File: src/rtl/experiment_responder.sv
// experiment_responder: detector/detonator plant emulator answering the experiment sequencer
module experiment_responder #(
  parameter int DETECTOR_INIT_CYCLES = 1000,
  parameter int DETECTOR_BUSY_CYCLES = 1_280_000,
  parameter int TRIGGER_MIN_LEN = 200,
  parameter int WIRE_DELAY_CYCLES = 2000,
  parameter int WIRE_PULSE_CYCLES = 200,
  parameter int CNT_WIDTH = 21
) (
  input  logic        clock,
  input  logic        reset_signal,
  input  logic        enable,
  input  logic        output_trigger,
  input  logic        detonator_triggered,
  input  logic        clear_errors,
  output logic        detector_ready,
  output logic        wire_sensor,
  output logic [15:0] trigger_count,
  output logic [15:0] detonate_count,
  output logic [2:0]  error_flags
);
  typedef enum logic [1:0] {D_INIT, D_READY, D_BUSY} d_state_t;
  typedef enum logic [1:0] {W_IDLE, W_DELAY, W_PULSE} w_state_t;
  localparam logic [CNT_WIDTH-1:0] ONE = CNT_WIDTH'(1);
  localparam logic [CNT_WIDTH-1:0] INIT_LD = CNT_WIDTH'(DETECTOR_INIT_CYCLES);
  localparam logic [CNT_WIDTH-1:0] BUSY_LD = CNT_WIDTH'(DETECTOR_BUSY_CYCLES);
  localparam logic [CNT_WIDTH-1:0] MIN_LD = CNT_WIDTH'(TRIGGER_MIN_LEN);
  localparam logic [CNT_WIDTH-1:0] DELAY_LD = CNT_WIDTH'(WIRE_DELAY_CYCLES);
  localparam logic [CNT_WIDTH-1:0] PULSE_LD = CNT_WIDTH'(WIRE_PULSE_CYCLES);
  logic trig_q, trig_p, det_q, det_p;
  logic trig_rise, trig_fall, det_rise;
  logic trig_acc, trig_err, det_acc, det_err, short_err;
  d_state_t d_state, d_next;
  w_state_t w_state, w_next;
  logic [CNT_WIDTH-1:0] d_tmr, d_tmr_next, w_tmr, w_tmr_next, hi_len;
  assign trig_rise = trig_q & ~trig_p;
  assign trig_fall = ~trig_q & trig_p;
  assign det_rise = det_q & ~det_p;
  assign short_err = enable & trig_fall & (hi_len < MIN_LD);
  // timers hold the remaining cycle count; the state advances on the edge where it reads 1
  always_comb begin
    d_next = d_state;
    d_tmr_next = d_tmr;
    trig_acc = 1'b0;
    trig_err = 1'b0;
    if (!enable) begin
      d_next = D_INIT;
      d_tmr_next = INIT_LD;
    end else begin
      case (d_state)
        D_READY: begin
          trig_acc = trig_rise;
          d_next = trig_rise ? D_BUSY : D_READY;
          d_tmr_next = trig_rise ? BUSY_LD : d_tmr;
        end
        default: begin
          trig_err = trig_rise;
          d_next = (d_tmr <= ONE) ? D_READY : d_state;
          d_tmr_next = (d_tmr <= ONE) ? d_tmr : d_tmr - ONE;
        end
      endcase
    end
  end
  always_comb begin
    w_next = w_state;
    w_tmr_next = w_tmr;
    det_acc = 1'b0;
    det_err = 1'b0;
    if (!enable) begin
      w_next = W_IDLE;
    end else begin
      case (w_state)
        W_IDLE: begin
          det_acc = det_rise;
          w_next = det_rise ? W_DELAY : W_IDLE;
          w_tmr_next = det_rise ? DELAY_LD : w_tmr;
        end
        W_DELAY: begin
          det_err = det_rise;
          w_next = (w_tmr <= ONE) ? W_PULSE : W_DELAY;
          w_tmr_next = (w_tmr <= ONE) ? PULSE_LD : w_tmr - ONE;
        end
        default: begin
          det_err = det_rise;
          w_next = (w_tmr <= ONE) ? W_IDLE : W_PULSE;
          w_tmr_next = (w_tmr <= ONE) ? w_tmr : w_tmr - ONE;
        end
      endcase
    end
  end
  always_ff @(posedge clock or posedge reset_signal) begin
    if (reset_signal) begin
      trig_q <= 1'b0;
      trig_p <= 1'b0;
      det_q <= 1'b0;
      det_p <= 1'b0;
      d_state <= D_INIT;
      d_tmr <= INIT_LD;
      w_state <= W_IDLE;
      w_tmr <= '0;
      hi_len <= '0;
      detector_ready <= 1'b0;
      wire_sensor <= 1'b0;
      trigger_count <= '0;
      detonate_count <= '0;
      error_flags <= '0;
    end else begin
      trig_q <= output_trigger;
      trig_p <= trig_q;
      det_q <= detonator_triggered;
      det_p <= det_q;
      d_state <= d_next;
      d_tmr <= d_tmr_next;
      w_state <= w_next;
      w_tmr <= w_tmr_next;
      hi_len <= trig_q ? ((hi_len < MIN_LD) ? hi_len + ONE : hi_len) : '0;
      detector_ready <= d_next == D_READY;
      wire_sensor <= w_next == W_PULSE;
      if (trig_acc && trigger_count != 16'hFFFF) trigger_count <= trigger_count + 16'd1;
      if (det_acc && detonate_count != 16'hFFFF) detonate_count <= detonate_count + 16'd1;
      error_flags <= (clear_errors ? 3'b000 : error_flags) | {det_err, short_err, trig_err};
    end
  end
endmodule

File: config.mk
export PLATFORM = asap7
export DESIGN_NAME = experiment_responder
export DESIGN_NICKNAME = d
export VERILOG_FILES = /design/src/rtl/experiment_responder.sv
export SDC_FILE = /design/constraint.sdc
export NUM_CORES = 1
export LEC_CHECK = 0
export ABC_AREA = 1
export ABC_CLOCK_PERIOD_IN_PS = 525
export BUFFER_PORTS_ARGS = -buffer_cell BUFx2_ASAP7_75t_R
export CAP_MARGIN = 20
export CORE_ASPECT_RATIO = 0.75
export CORE_MARGIN = 1.5
export CORE_UTILIZATION = 50
export CORNER = TC
export DETAILED_ROUTE_END_ITERATION = 7
export GPL_ROUTABILITY_DRIVEN = 0
export PLACE_DENSITY_LB_ADDON = 0.12
export SETUP_SLACK_MARGIN = 40.0
export SLEW_MARGIN = 20
export SYNTH_ARGS = -nofsm -noshare
export SYNTH_HDL_FRONTEND = slang
export SYNTH_SLANG_ARGS = --single-unit
File: constraint.sdc
# times in ps, capacitances in fF
create_clock -name clock -period 525 [get_ports clock]
set_input_delay 52.5 -clock clock [delete_from_list [all_inputs] [get_ports clock]]
set_output_delay 52.5 -clock clock [all_outputs]
set_load 2 [all_outputs]
==> impl_metrics.env, run 1 <==
export IMPL_outcome="finished, final reports clean"
export IMPL_syn_to_final_growth_pct=11.6
export IMPL_fin_nets=882
export IMPL_grt_remaining_overflow=0
export IMPL_startpoint_type="flip-flop"
export IMPL_fin_util_pct=56.6
export IMPL_async_flop_share_pct=100
export IMPL_hold_buffers=4
export IMPL_vias_per_cell=6.64
export IMPL_worst_ep_required_time_ps=575
export IMPL_remaining_drc_errors=0
export IMPL_ys_warnings_count=1
export IMPL_clk_path_buf_depth=2
export IMPL_post_cts_setup_buffers=0
export IMPL_drtIter0Drc=171
export IMPL_rsz0062_at_grt="no"
export IMPL_worstPathArrival_ps=465
export IMPL_setup_viol=0
export IMPL_core_area_um2=198
export IMPL_post_dp_hpwl_um=1270
export IMPL_start_util_pct=50.7
export IMPL_ys_ff_latch=107
export IMPL_cts_resized=0
export IMPL_critPathCaptureType="flip-flop"
export IMPL_first_global_vias=6078
export IMPL_cts_sinks=107
export IMPL_die_x_um=19.4
export IMPL_p_total_uw=563
export IMPL_p_leak_uw=0.0811
export IMPL_synthCells=727
export IMPL_path_clk_slew_ps=34
export IMPL_num_antenna_cells=0
export IMPL_avgRoutedWirePerCell_um=1.77
export IMPL_clk_latency_ps=71
export IMPL_worstHoldPathType="in2reg"
export IMPL_tightest_slew_ps=194
export IMPL_max_cap_viol_count=0
export IMPL_post_place_ws_ps=114
export IMPL_avgSynthCellArea_um2=0.138
export IMPL_cp_max_fo=11
export IMPL_m3WireLength_um=852
export IMPL_ys_seq_area_share_pct=40.4
export IMPL_io_buffers=42
export IMPL_synth_area_um2=100
export IMPL_cts_buffers=9
export IMPL_htreeDepth=3
export IMPL_cts_root_buffer="BUFx4"
export IMPL_finalHoldViolations=0
export IMPL_ir_drop_mv=2.24
export IMPL_first_pass_iters=4
export IMPL_io_pin_count=43
export IMPL_synthFlopType="DFFASRHQNx1"
export IMPL_fin_cells=971
export IMPL_clock_skew_ps=6.09
export IMPL_fin_ws_ps=110
export IMPL_finalCritPeriodShare_pct=79.0
export IMPL_setup_tns_final_ps=0
export IMPL_grt_util_all_layers_pct=7.35
export IMPL_cts_tree="done"
export IMPL_crit_type="reg2reg"
export IMPL_power_density_mw_per_mm2=5020
export IMPL_slew_headroom_pct=39.3
export IMPL_num_rows=45
export IMPL_die_height_um=15.3
export IMPL_fmax_mhz=2410
export IMPL_layout_drive_gt1_share_pct=18.3
export IMPL_synthDistinctLibCells=30
export IMPL_finalCriticalPeriod_ps=415
export IMPL_wl_m4_um=122
export IMPL_grt_start_max_net_pins=58
export IMPL_ant_nets=0
export IMPL_slew_violations=0
export IMPL_drt_m2_wl_um=710
export IMPL_dp_cells=951
export IMPL_dieArea_um2=296
export IMPL_dr_total_vias=6445
export IMPL_grt_pass1_wl_um=2880
export IMPL_wirelength_um=1720
layout make-up:
| cell class | instances | area, um2 |
|---|---|---|
| repair buffers | 53 | 4.02 |
| fillers | 1008 | 86.0 |
| flip-flops and latches | 107 | 40.6 |
| inverters | 113 | 5.00 |
| clock buffers | 11 | 1.33 |
| tie cells | 107 | 4.68 |
| well taps | 90 | 2.62 |
| multi-input cells | 485 | 53.1 |
| clock inverters | 5 | 0.831 |
per-stage QoR:
step                      instance area, um2  hold WS (ps)
after global placement                   110          55.1
after CTS                                112          6.17
after detailed placement                 110          55.0
final                                    112          7.17
after floorplan                          105          42.1
after global routing                     112          4.65
final timing paths:
kind	start	endpoint	slack (ps)	cells after the start
min in group asynchronous	reset_signal	hi_len[7]	15	2
max reg2reg	w_tmr[0]	w_tmr[3]	110	9
max	w_tmr[0]	w_tmr[3]	110	9
min reg2reg	det_q	det_p	50	1
min	clear_errors	error_flags[1]	7	4
max in group asynchronous	reset_signal	w_tmr[2]	392	3
layout by cell type (no fill, tap or decap), types with 3 or more instances in the layout:
master	n
XOR2x2	46
DFFASRHQNx1	107
NOR2x1	83
NOR3x1	21
BUFx2	46
AND2x2	16
OR3x1	8
BUFx4	9
TIEHIx1	107
BUFx3	6
AO21x1	10
NAND3x1	7
AND3x1	19
OAI21x1	84
AOI211x1	4
NAND2x1	104
INVx1	110
AOI21x1	49
NOR2x2	5
AND4x1	3
OR2x2	4
OA21x2	13
synth_stat cells (2+ instances only):
cell | instances | area [um2]
AND2x2 | 16 | 1.40
AND3x1 | 19 | 1.66
AND4x1 | 3 | 0.306
AO21x1 | 10 | 0.875
AO32x1 | 2 | 0.233
AOI211x1 | 4 | 0.700
AOI21x1 | 49 | 5.72
BUFx2 | 12 | 0.875
BUFx3 | 6 | 0.525
BUFx6f | 2 | 0.292
DFFASRHQNx1 | 107 | 40.6
INVx1 | 111 | 4.86
INVx2 | 2 | 0.117
NAND2x1 | 104 | 9.10
NAND2x2 | 2 | 0.292
NAND3x1 | 7 | 1.12
NOR2x1 | 83 | 7.26
NOR2x2 | 5 | 0.729
NOR3x1 | 21 | 3.37
OA21x2 | 13 | 1.33
OAI21x1 | 84 | 9.80
OR2x2 | 4 | 0.350
OR3x1 | 8 | 0.700
XNOR2x2 | 2 | 0.321
XOR2x2 | 46 | 7.38
metal layers:
metal	GRT usage [%]	vias up	part of all wire, %
M1	-	2478	-
M2	17.6	3672	41
M3	14.5	254	50
M4	2.37	41	7.1
M5	1.35	0	2.0
M6	0	0	0
M7	0	-	0
registers in the layout, summed over array words and instances (netlist names):
| signal | count |
|---|---|
| d_tmr | 21 |
| hi_len | 21 |
| w_tmr | 21 |
| detonate_count | 16 |
| trigger_count | 16 |
| error_flags | 3 |
| d_state | 2 |
| w_state | 2 |
| det_p | 1 |
| det_q | 1 |
| detector_ready | 1 |
| trig_p | 1 |
| trig_q | 1 |
kinds of logic after synthesis:
kind of cell              after synthesis  share of synthesized area, %
AOI/OAI and AO/OA                     163                          18.8
and+or+nand+nor                       274                          26.4
buffers and inverters                 134                          6.75
DFF                                   107                          40.4
xor gates and xnor gates               48                          7.66
other                                   1                        0.0435
report_power, final:
part | internal [uW] | switching (uW)
clock | 54.7 | 90.5
combinational | 83.5 | 116
sequential | 196 | 22.9
total | 334 | 229
critical path, stage by stage (launching register included):
cell and delay [ps]:
DFFASRHQNx1 84, NAND2x1 38, NOR2x2 30, NAND2x1 24, NOR2x1 22, NAND2x1 23, NAND2x1 22, AO21x1 71
BUFx3 54, OAI21x1 20
Note: power is estimated with default switching activity, not from simulation.
==> inputs of run 2 (changes only) <==
--- a/config.mk
+++ b/config.mk
@@ -6,7 +6,7 @@
 export NUM_CORES = 1
 export LEC_CHECK = 0
 export ABC_AREA = 1
-export ABC_CLOCK_PERIOD_IN_PS = 525
+export ABC_CLOCK_PERIOD_IN_PS = 359
 export BUFFER_PORTS_ARGS = -buffer_cell BUFx2_ASAP7_75t_R
 export CAP_MARGIN = 20
 export CORE_ASPECT_RATIO = 0.75
==> constraint.sdc (replaced) <==
# times in ps, capacitances in fF
create_clock -name clock -period 359 [get_ports clock]
set_input_delay 35.9 -clock clock [delete_from_list [all_inputs] [get_ports clock]]
set_output_delay 35.9 -clock clock [all_outputs]
set_load 2 [all_outputs]
==> run 2 against run 1 <==
Worst hold slack worse by 3.6 ps. Critical endpoint is now w_tmr[19]. Die area stayed put. Sequential share of layout area is 2.2 points lower. Wire length is 7.6% higher.
==> impl_metrics.env, run 2 (synthesis gave the netlist of run 1 again) <==
export IMPL_slew_headroom_pct=63.1
export IMPL_wirelength_um=1850
export IMPL_crit_family="simple AND/OR/NAND/NOR gates"
export IMPL_path_cells="NAND2x1 > NOR2x1 > NAND2x1 > NOR2x1 > NAND2x1 > NAND2x2 > AO21x1 > BUFx10 > OAI21x1"
export IMPL_num_antenna_cells=0
export IMPL_cts_tree="done"
export IMPL_core_area_um2=198
export IMPL_die_height_um=15.3
export IMPL_fin_nets=945
export IMPL_startpoint_type="flip-flop"
export IMPL_ant_nets=0
export IMPL_crit_top_cell="NAND2x1"
export IMPL_worst_path_buf_inv=1
export IMPL_cts_sinks=107
export IMPL_htreeDepth=3
export IMPL_first_pass_iters=3
export IMPL_cp_max_fo=21
export IMPL_outcome="finished, final reports clean"
export IMPL_grt_util_all_layers_pct=7.82
export IMPL_worstPathArrival_ps=363
export IMPL_postPlaceCellArea_um2=112
export IMPL_avgRoutedWirePerCell_um=1.79
export IMPL_first_global_vias=6462
export IMPL_setup_viol=0
export IMPL_grt_start_max_net_pins=41
export IMPL_reg_largest_list="d_tmr (21), hi_len (21), w_tmr (21)"
export IMPL_clk_path_buf_depth=2
export IMPL_io_pin_count=43
export IMPL_tightest_slew_ps=118
export IMPL_clock_skew_ps=6.85
export IMPL_vias_per_cell=6.56
export IMPL_grt_remaining_overflow=0
export IMPL_mostFrequentLayoutCells="INVx1, DFFASRHQNx1, TIEHIx1, NAND2x1, OAI21x1"
export IMPL_drtIter0Drc=227
export IMPL_layout_drive_gt1_share_pct=25.7
export IMPL_remaining_drc_errors=0
export IMPL_start_util_pct=50.7
export IMPL_p_leak_uw=0.0945
export IMPL_worst_ep_required_time_ps=410
export IMPL_num_rows=45
export IMPL_finish_instance_area_um2=119
export IMPL_slew_violations=0
export IMPL_syn_to_final_growth_pct=18.7
export IMPL_clk_latency_ps=70
export IMPL_dr_total_vias=6778
export IMPL_crit_type="reg2reg"
export IMPL_grt_pass1_wl_um=3050
export IMPL_cts_buffers=9
export IMPL_die_x_um=19.4
export IMPL_setup_tns_final_ps=0
export IMPL_rsz0062_at_grt="yes"
export IMPL_cpMaxStageDelayCell="DFFASRHQNx1"
export IMPL_max_cap_viol_count=0
export IMPL_fin_util_pct=60.2
export IMPL_ir_drop_mv=3.28
export IMPL_cpPeakStageDelay_ps=75
export IMPL_fmax_mhz=3200
export IMPL_io_buffers=42
export IMPL_worstHoldPathType="in2async"
export IMPL_finalHoldViolations=0
export IMPL_finalCriticalPeriod_ps=312
export IMPL_fillers=1029
export IMPL_fin_ws_ps=46.5
export IMPL_dieArea_um2=296
export IMPL_path_clk_slew_ps=34
export IMPL_power_density_mw_per_mm2=7270
export IMPL_finalCritPeriodShare_pct=87.0
export IMPL_cts_root_buffer="BUFx4"
export IMPL_critPathCaptureType="flip-flop"
export IMPL_post_place_ws_ps=18.6
export IMPL_post_dp_hpwl_um=1350
export IMPL_layout_commonest_cell="INVx1"
## run 2: cell types whose count changed in the layout (fill, tap and decap cells not counted), sizes merged
cell / change
BUF: +63
## run 2: metal layers
layer  up-vias  track usage, %  wire [um]
M4          38            2.25        117
M6           0               0          0
M1        2603               -          -
M2        3868            17.6        727
M5           0            1.34         28
M7           -               0          0
M3         269            16.7        976
## run 2: metrics by stage
step / power [uW] / hold slack, ps / instances
detailed placement: 636 / 41.5 / 969
CTS: 849 / 3.67 / 1013
global placement: 630 / 41.3 / 969
floorplan: 588 / 25.5 / 833
global route: 900 / 4.34 / 1034
finish: 867 / 3.59 / 1034
## run 2: repair_timing
item	CTS	global route
setup buffers	19	21
pin swaps	8	10
gates resized for setup	11	8
endpoints found under the hold margin	34	0
endpoints found under the setup margin	51	61
hold buffers	9	0
## run 2: power by group
group | internal, uW | switching [uW]
Combinational | 154 | 192
Clock | 75.7 | 129
Sequential | 286 | 28.8
Total | 516 | 350
## run 2: cell type report
cell class	count	area, um2	share of cell area, %
Multi-Input combinational cell	485	54.2	45.4
Tap cell	90	2.62	2.20
Sequential cell	107	40.6	34.0
Inverter	113	5.06	4.24
Clock inverter	5	0.729	0.611
Tie cell	107	4.68	3.92
Timing Repair Buffer	116	10.2	8.52
Clock buffer	11	1.30	1.09
## run 2: worst paths after layout
check,start,endpoint,slack [ps],cells past startpoint
max reg2reg,w_tmr[6],w_tmr[19],47,9
min reg2reg,det_q,det_p,53,1
max,w_tmr[6],w_tmr[19],47,9
min in group clock,clear_errors,error_flags[1],10,5
min,reset_signal,hi_len[16],4,3
max in group asynchronous,reset_signal,det_q,238,4
## run 2: worst reg2reg max path, delay by kind of cell (launching register included)
family | cells | stage delay [ps]
AO/OA/AOI/OAI | 2 | 56
buffers and inverters | 1 | 31
flip-flops | 1 | 75
AND/OR/NAND/NOR | 6 | 132
==> inputs of run 3 (changes only) <==
--- a/config.mk
+++ b/config.mk
@@ -10,7 +10,7 @@
 export BUFFER_PORTS_ARGS = -buffer_cell BUFx2_ASAP7_75t_R
 export CAP_MARGIN = 20
 export CORE_ASPECT_RATIO = 0.75
-export CORE_MARGIN = 1.5
+export CORE_MARGIN = 1.2
 export CORE_UTILIZATION = 50
 export CORNER = TC
 export DETAILED_ROUTE_END_ITERATION = 7
==> run 3 against run 2 <==
Critical path depth unchanged. Clock-buffer cell count unchanged. Non-clock buffer count up 5. First-iteration DRC count down 64%. Total power down 1.7%. Maximum frequency up 0.34%. Clock power down 4%. Worst setup slack better by 1.1 ps. Clock skew up 0.28 ps. Combinational power down 1%. Largest cell class unchanged. Via count up 0.15%. Sequential cell count unchanged.
==> impl_metrics.env, run 3 (synthesis gave the netlist of run 1 again) <==
export IMPL_max_cap_viol_count=0
export IMPL_worst_ep_required_time_ps=411
export IMPL_vias_per_cell=6.55
export IMPL_netSwitchingFraction_pct=40.9
export IMPL_slew_violations=0
export IMPL_p_comb_share_pct=40.1
export IMPL_crit_type="reg2reg"
export IMPL_htreeDepth=3
export IMPL_first_pass_iters=4
export IMPL_finalCritPeriodShare_pct=86.8
export IMPL_worstHoldPathType="in2async"
export IMPL_num_antenna_cells=0
export IMPL_cts_sinks=107
export IMPL_startpoint_type="flip-flop"
export IMPL_wirelength_um=1820
export IMPL_p_total_uw=852
export IMPL_power_switching_uw=348
export IMPL_mostFrequentLayoutCells="INVx1, DFFASRHQNx1, TIEHIx1, NAND2x1, OAI21x1"
export IMPL_ant_nets=0
export IMPL_p_int_uw=504
export IMPL_grt_pass1_wl_um=3010
export IMPL_outcome="finished, final reports clean"
export IMPL_cp_max_fo=7
export IMPL_syn_to_final_growth_pct=19.3
export IMPL_timing_hold_ws_ps=6.94
export IMPL_power_share_sequential_pct=36.9
export IMPL_first_global_vias=6315
export IMPL_fillers=997
export IMPL_finalHoldViolations=0
export IMPL_clk_path_buf_depth=2
export IMPL_clk_latency_ps=72
export IMPL_reg_largest_list="d_tmr (21), hi_len (21), w_tmr (21)"
export IMPL_clock_skew_ps=7.12
export IMPL_die_height_um=14.7
export IMPL_ir_drop_mv=3.68
export IMPL_grt_remaining_overflow=0
export IMPL_setup_viol=0
export IMPL_fmax_mhz=3210
export IMPL_path_clk_slew_ps=32
export IMPL_layout_drive_gt1_share_pct=26.2
export IMPL_remaining_drc_errors=0
export IMPL_io_pin_count=43
export IMPL_drtIter0Drc=82
export IMPL_fin_nets=950
export IMPL_post_dp_hpwl_um=1340
export IMPL_dp_cells=974
export IMPL_seq_area_um2=40.6
export IMPL_finish_instance_area_um2=120
export IMPL_p_leak_uw=0.0948
export IMPL_avgRoutedWirePerCell_um=1.76
export IMPL_layout_commonest_cell="INVx1"
export IMPL_num_rows=44
export IMPL_cts_tree="done"
export IMPL_rsz0062_at_grt="yes"
export IMPL_cts_root_buffer="BUFx4"
export IMPL_start_util_pct=51.9
export IMPL_pwr_share_clk_pct=23.0
export IMPL_critPathCaptureType="flip-flop"
export IMPL_finalCriticalPeriod_ps=311
export IMPL_postPlaceCellArea_um2=113
export IMPL_grt_util_all_layers_pct=8.37
export IMPL_dieArea_um2=275
export IMPL_power_density_mw_per_mm2=7110
export IMPL_die_x_um=18.8
export IMPL_dr_total_vias=6788
export IMPL_setup_tns_final_ps=0
export IMPL_tightest_slew_ps=127
export IMPL_grt_start_max_net_pins=63
export IMPL_multi_input_area_um2=54.4
export IMPL_fin_cells=1037
export IMPL_worstPathArrival_ps=364
export IMPL_cts_buffers=9
export IMPL_slew_headroom_pct=60.2
export IMPL_io_buffers=42
export IMPL_core_area_um2=194
## run 3: what timing repair did
action                                  4_1_cts  5_1_grt
endpoints found under the setup margin       44       54
hold endpoints to repair                     22        0
pin swaps                                     3       15
setup buffers                                15       21
hold buffers                                 10        0
cloned                                        0        1
resized for setup                             6       18
## run 3: path summary, 6_finish.rpt
path | cells after the start | slack [ps] | from | end
max | 9 | 48 | d_tmr[0] | d_tmr[18]
min | 4 | 7 | reset_signal | w_tmr[11]
max reg2reg | 9 | 48 | d_tmr[0] | d_tmr[18]
min reg2reg | 1 | 50 | det_q | det_p
max in group asynchronous | 5 | 257 | reset_signal | d_tmr[20]
min in group clock | 5 | 9 | clear_errors | error_flags[1]
## run 3: worst max-delay path, cell delays in order (launching register included)
cell and delay [ps]:
DFFASRHQNx1 67, BUFx3 27, NAND2x2 20, NOR2x2 20, NAND2x2 14, AOI211x1 33
NOR2x2 41, BUFx6f 34, NOR3x1 20, NOR2x1 12
## run 3: layout make-up
| type | count | share of cell area [%] |
|---|---|---|
| clock buffer | 11 | 0.973 |
| multi-input combinational | 485 | 45.4 |
| inverter | 113 | 4.20 |
| timing repair buffer | 121 | 8.76 |
| clock inverter | 5 | 0.815 |
| sequential | 107 | 33.8 |
| tap | 88 | 2.14 |
| tie | 107 | 3.91 |
## run 3: layer usage
layer  GRT usage, %  wire [um]  vias to the layer above
M4             2.59        150                       41
M2             20.1        740                     3820
M5             1.71         36                        0
M7                0          0                        -
M3             16.5        893                      315
M1                -          -                     2612
M6                0          0                        0
## run 3: power groups by stage
| stage | clock network, uW | logic [uW] | registers, uW |
|---|---|---|---|
| floorplan | 0 | 263 | 325 |
| global placement | 0 | 305 | 325 |
| detailed placement | 0 | 309 | 326 |
| CTS | 200 | 328 | 315 |
| global route | 209 | 361 | 317 |
| finish | 196 | 342 | 314 |
## run 3: per-stage QoR
stage	setup WS [ps]	util (%)
3_5_place_dp	16.5	58.1
5_1_grt	36.3	61.9
3_3_place_gp	23.1	58.1
4_1_cts	40.8	60.4
2_1_floorplan	28.8	-
6_report	47.6	61.9
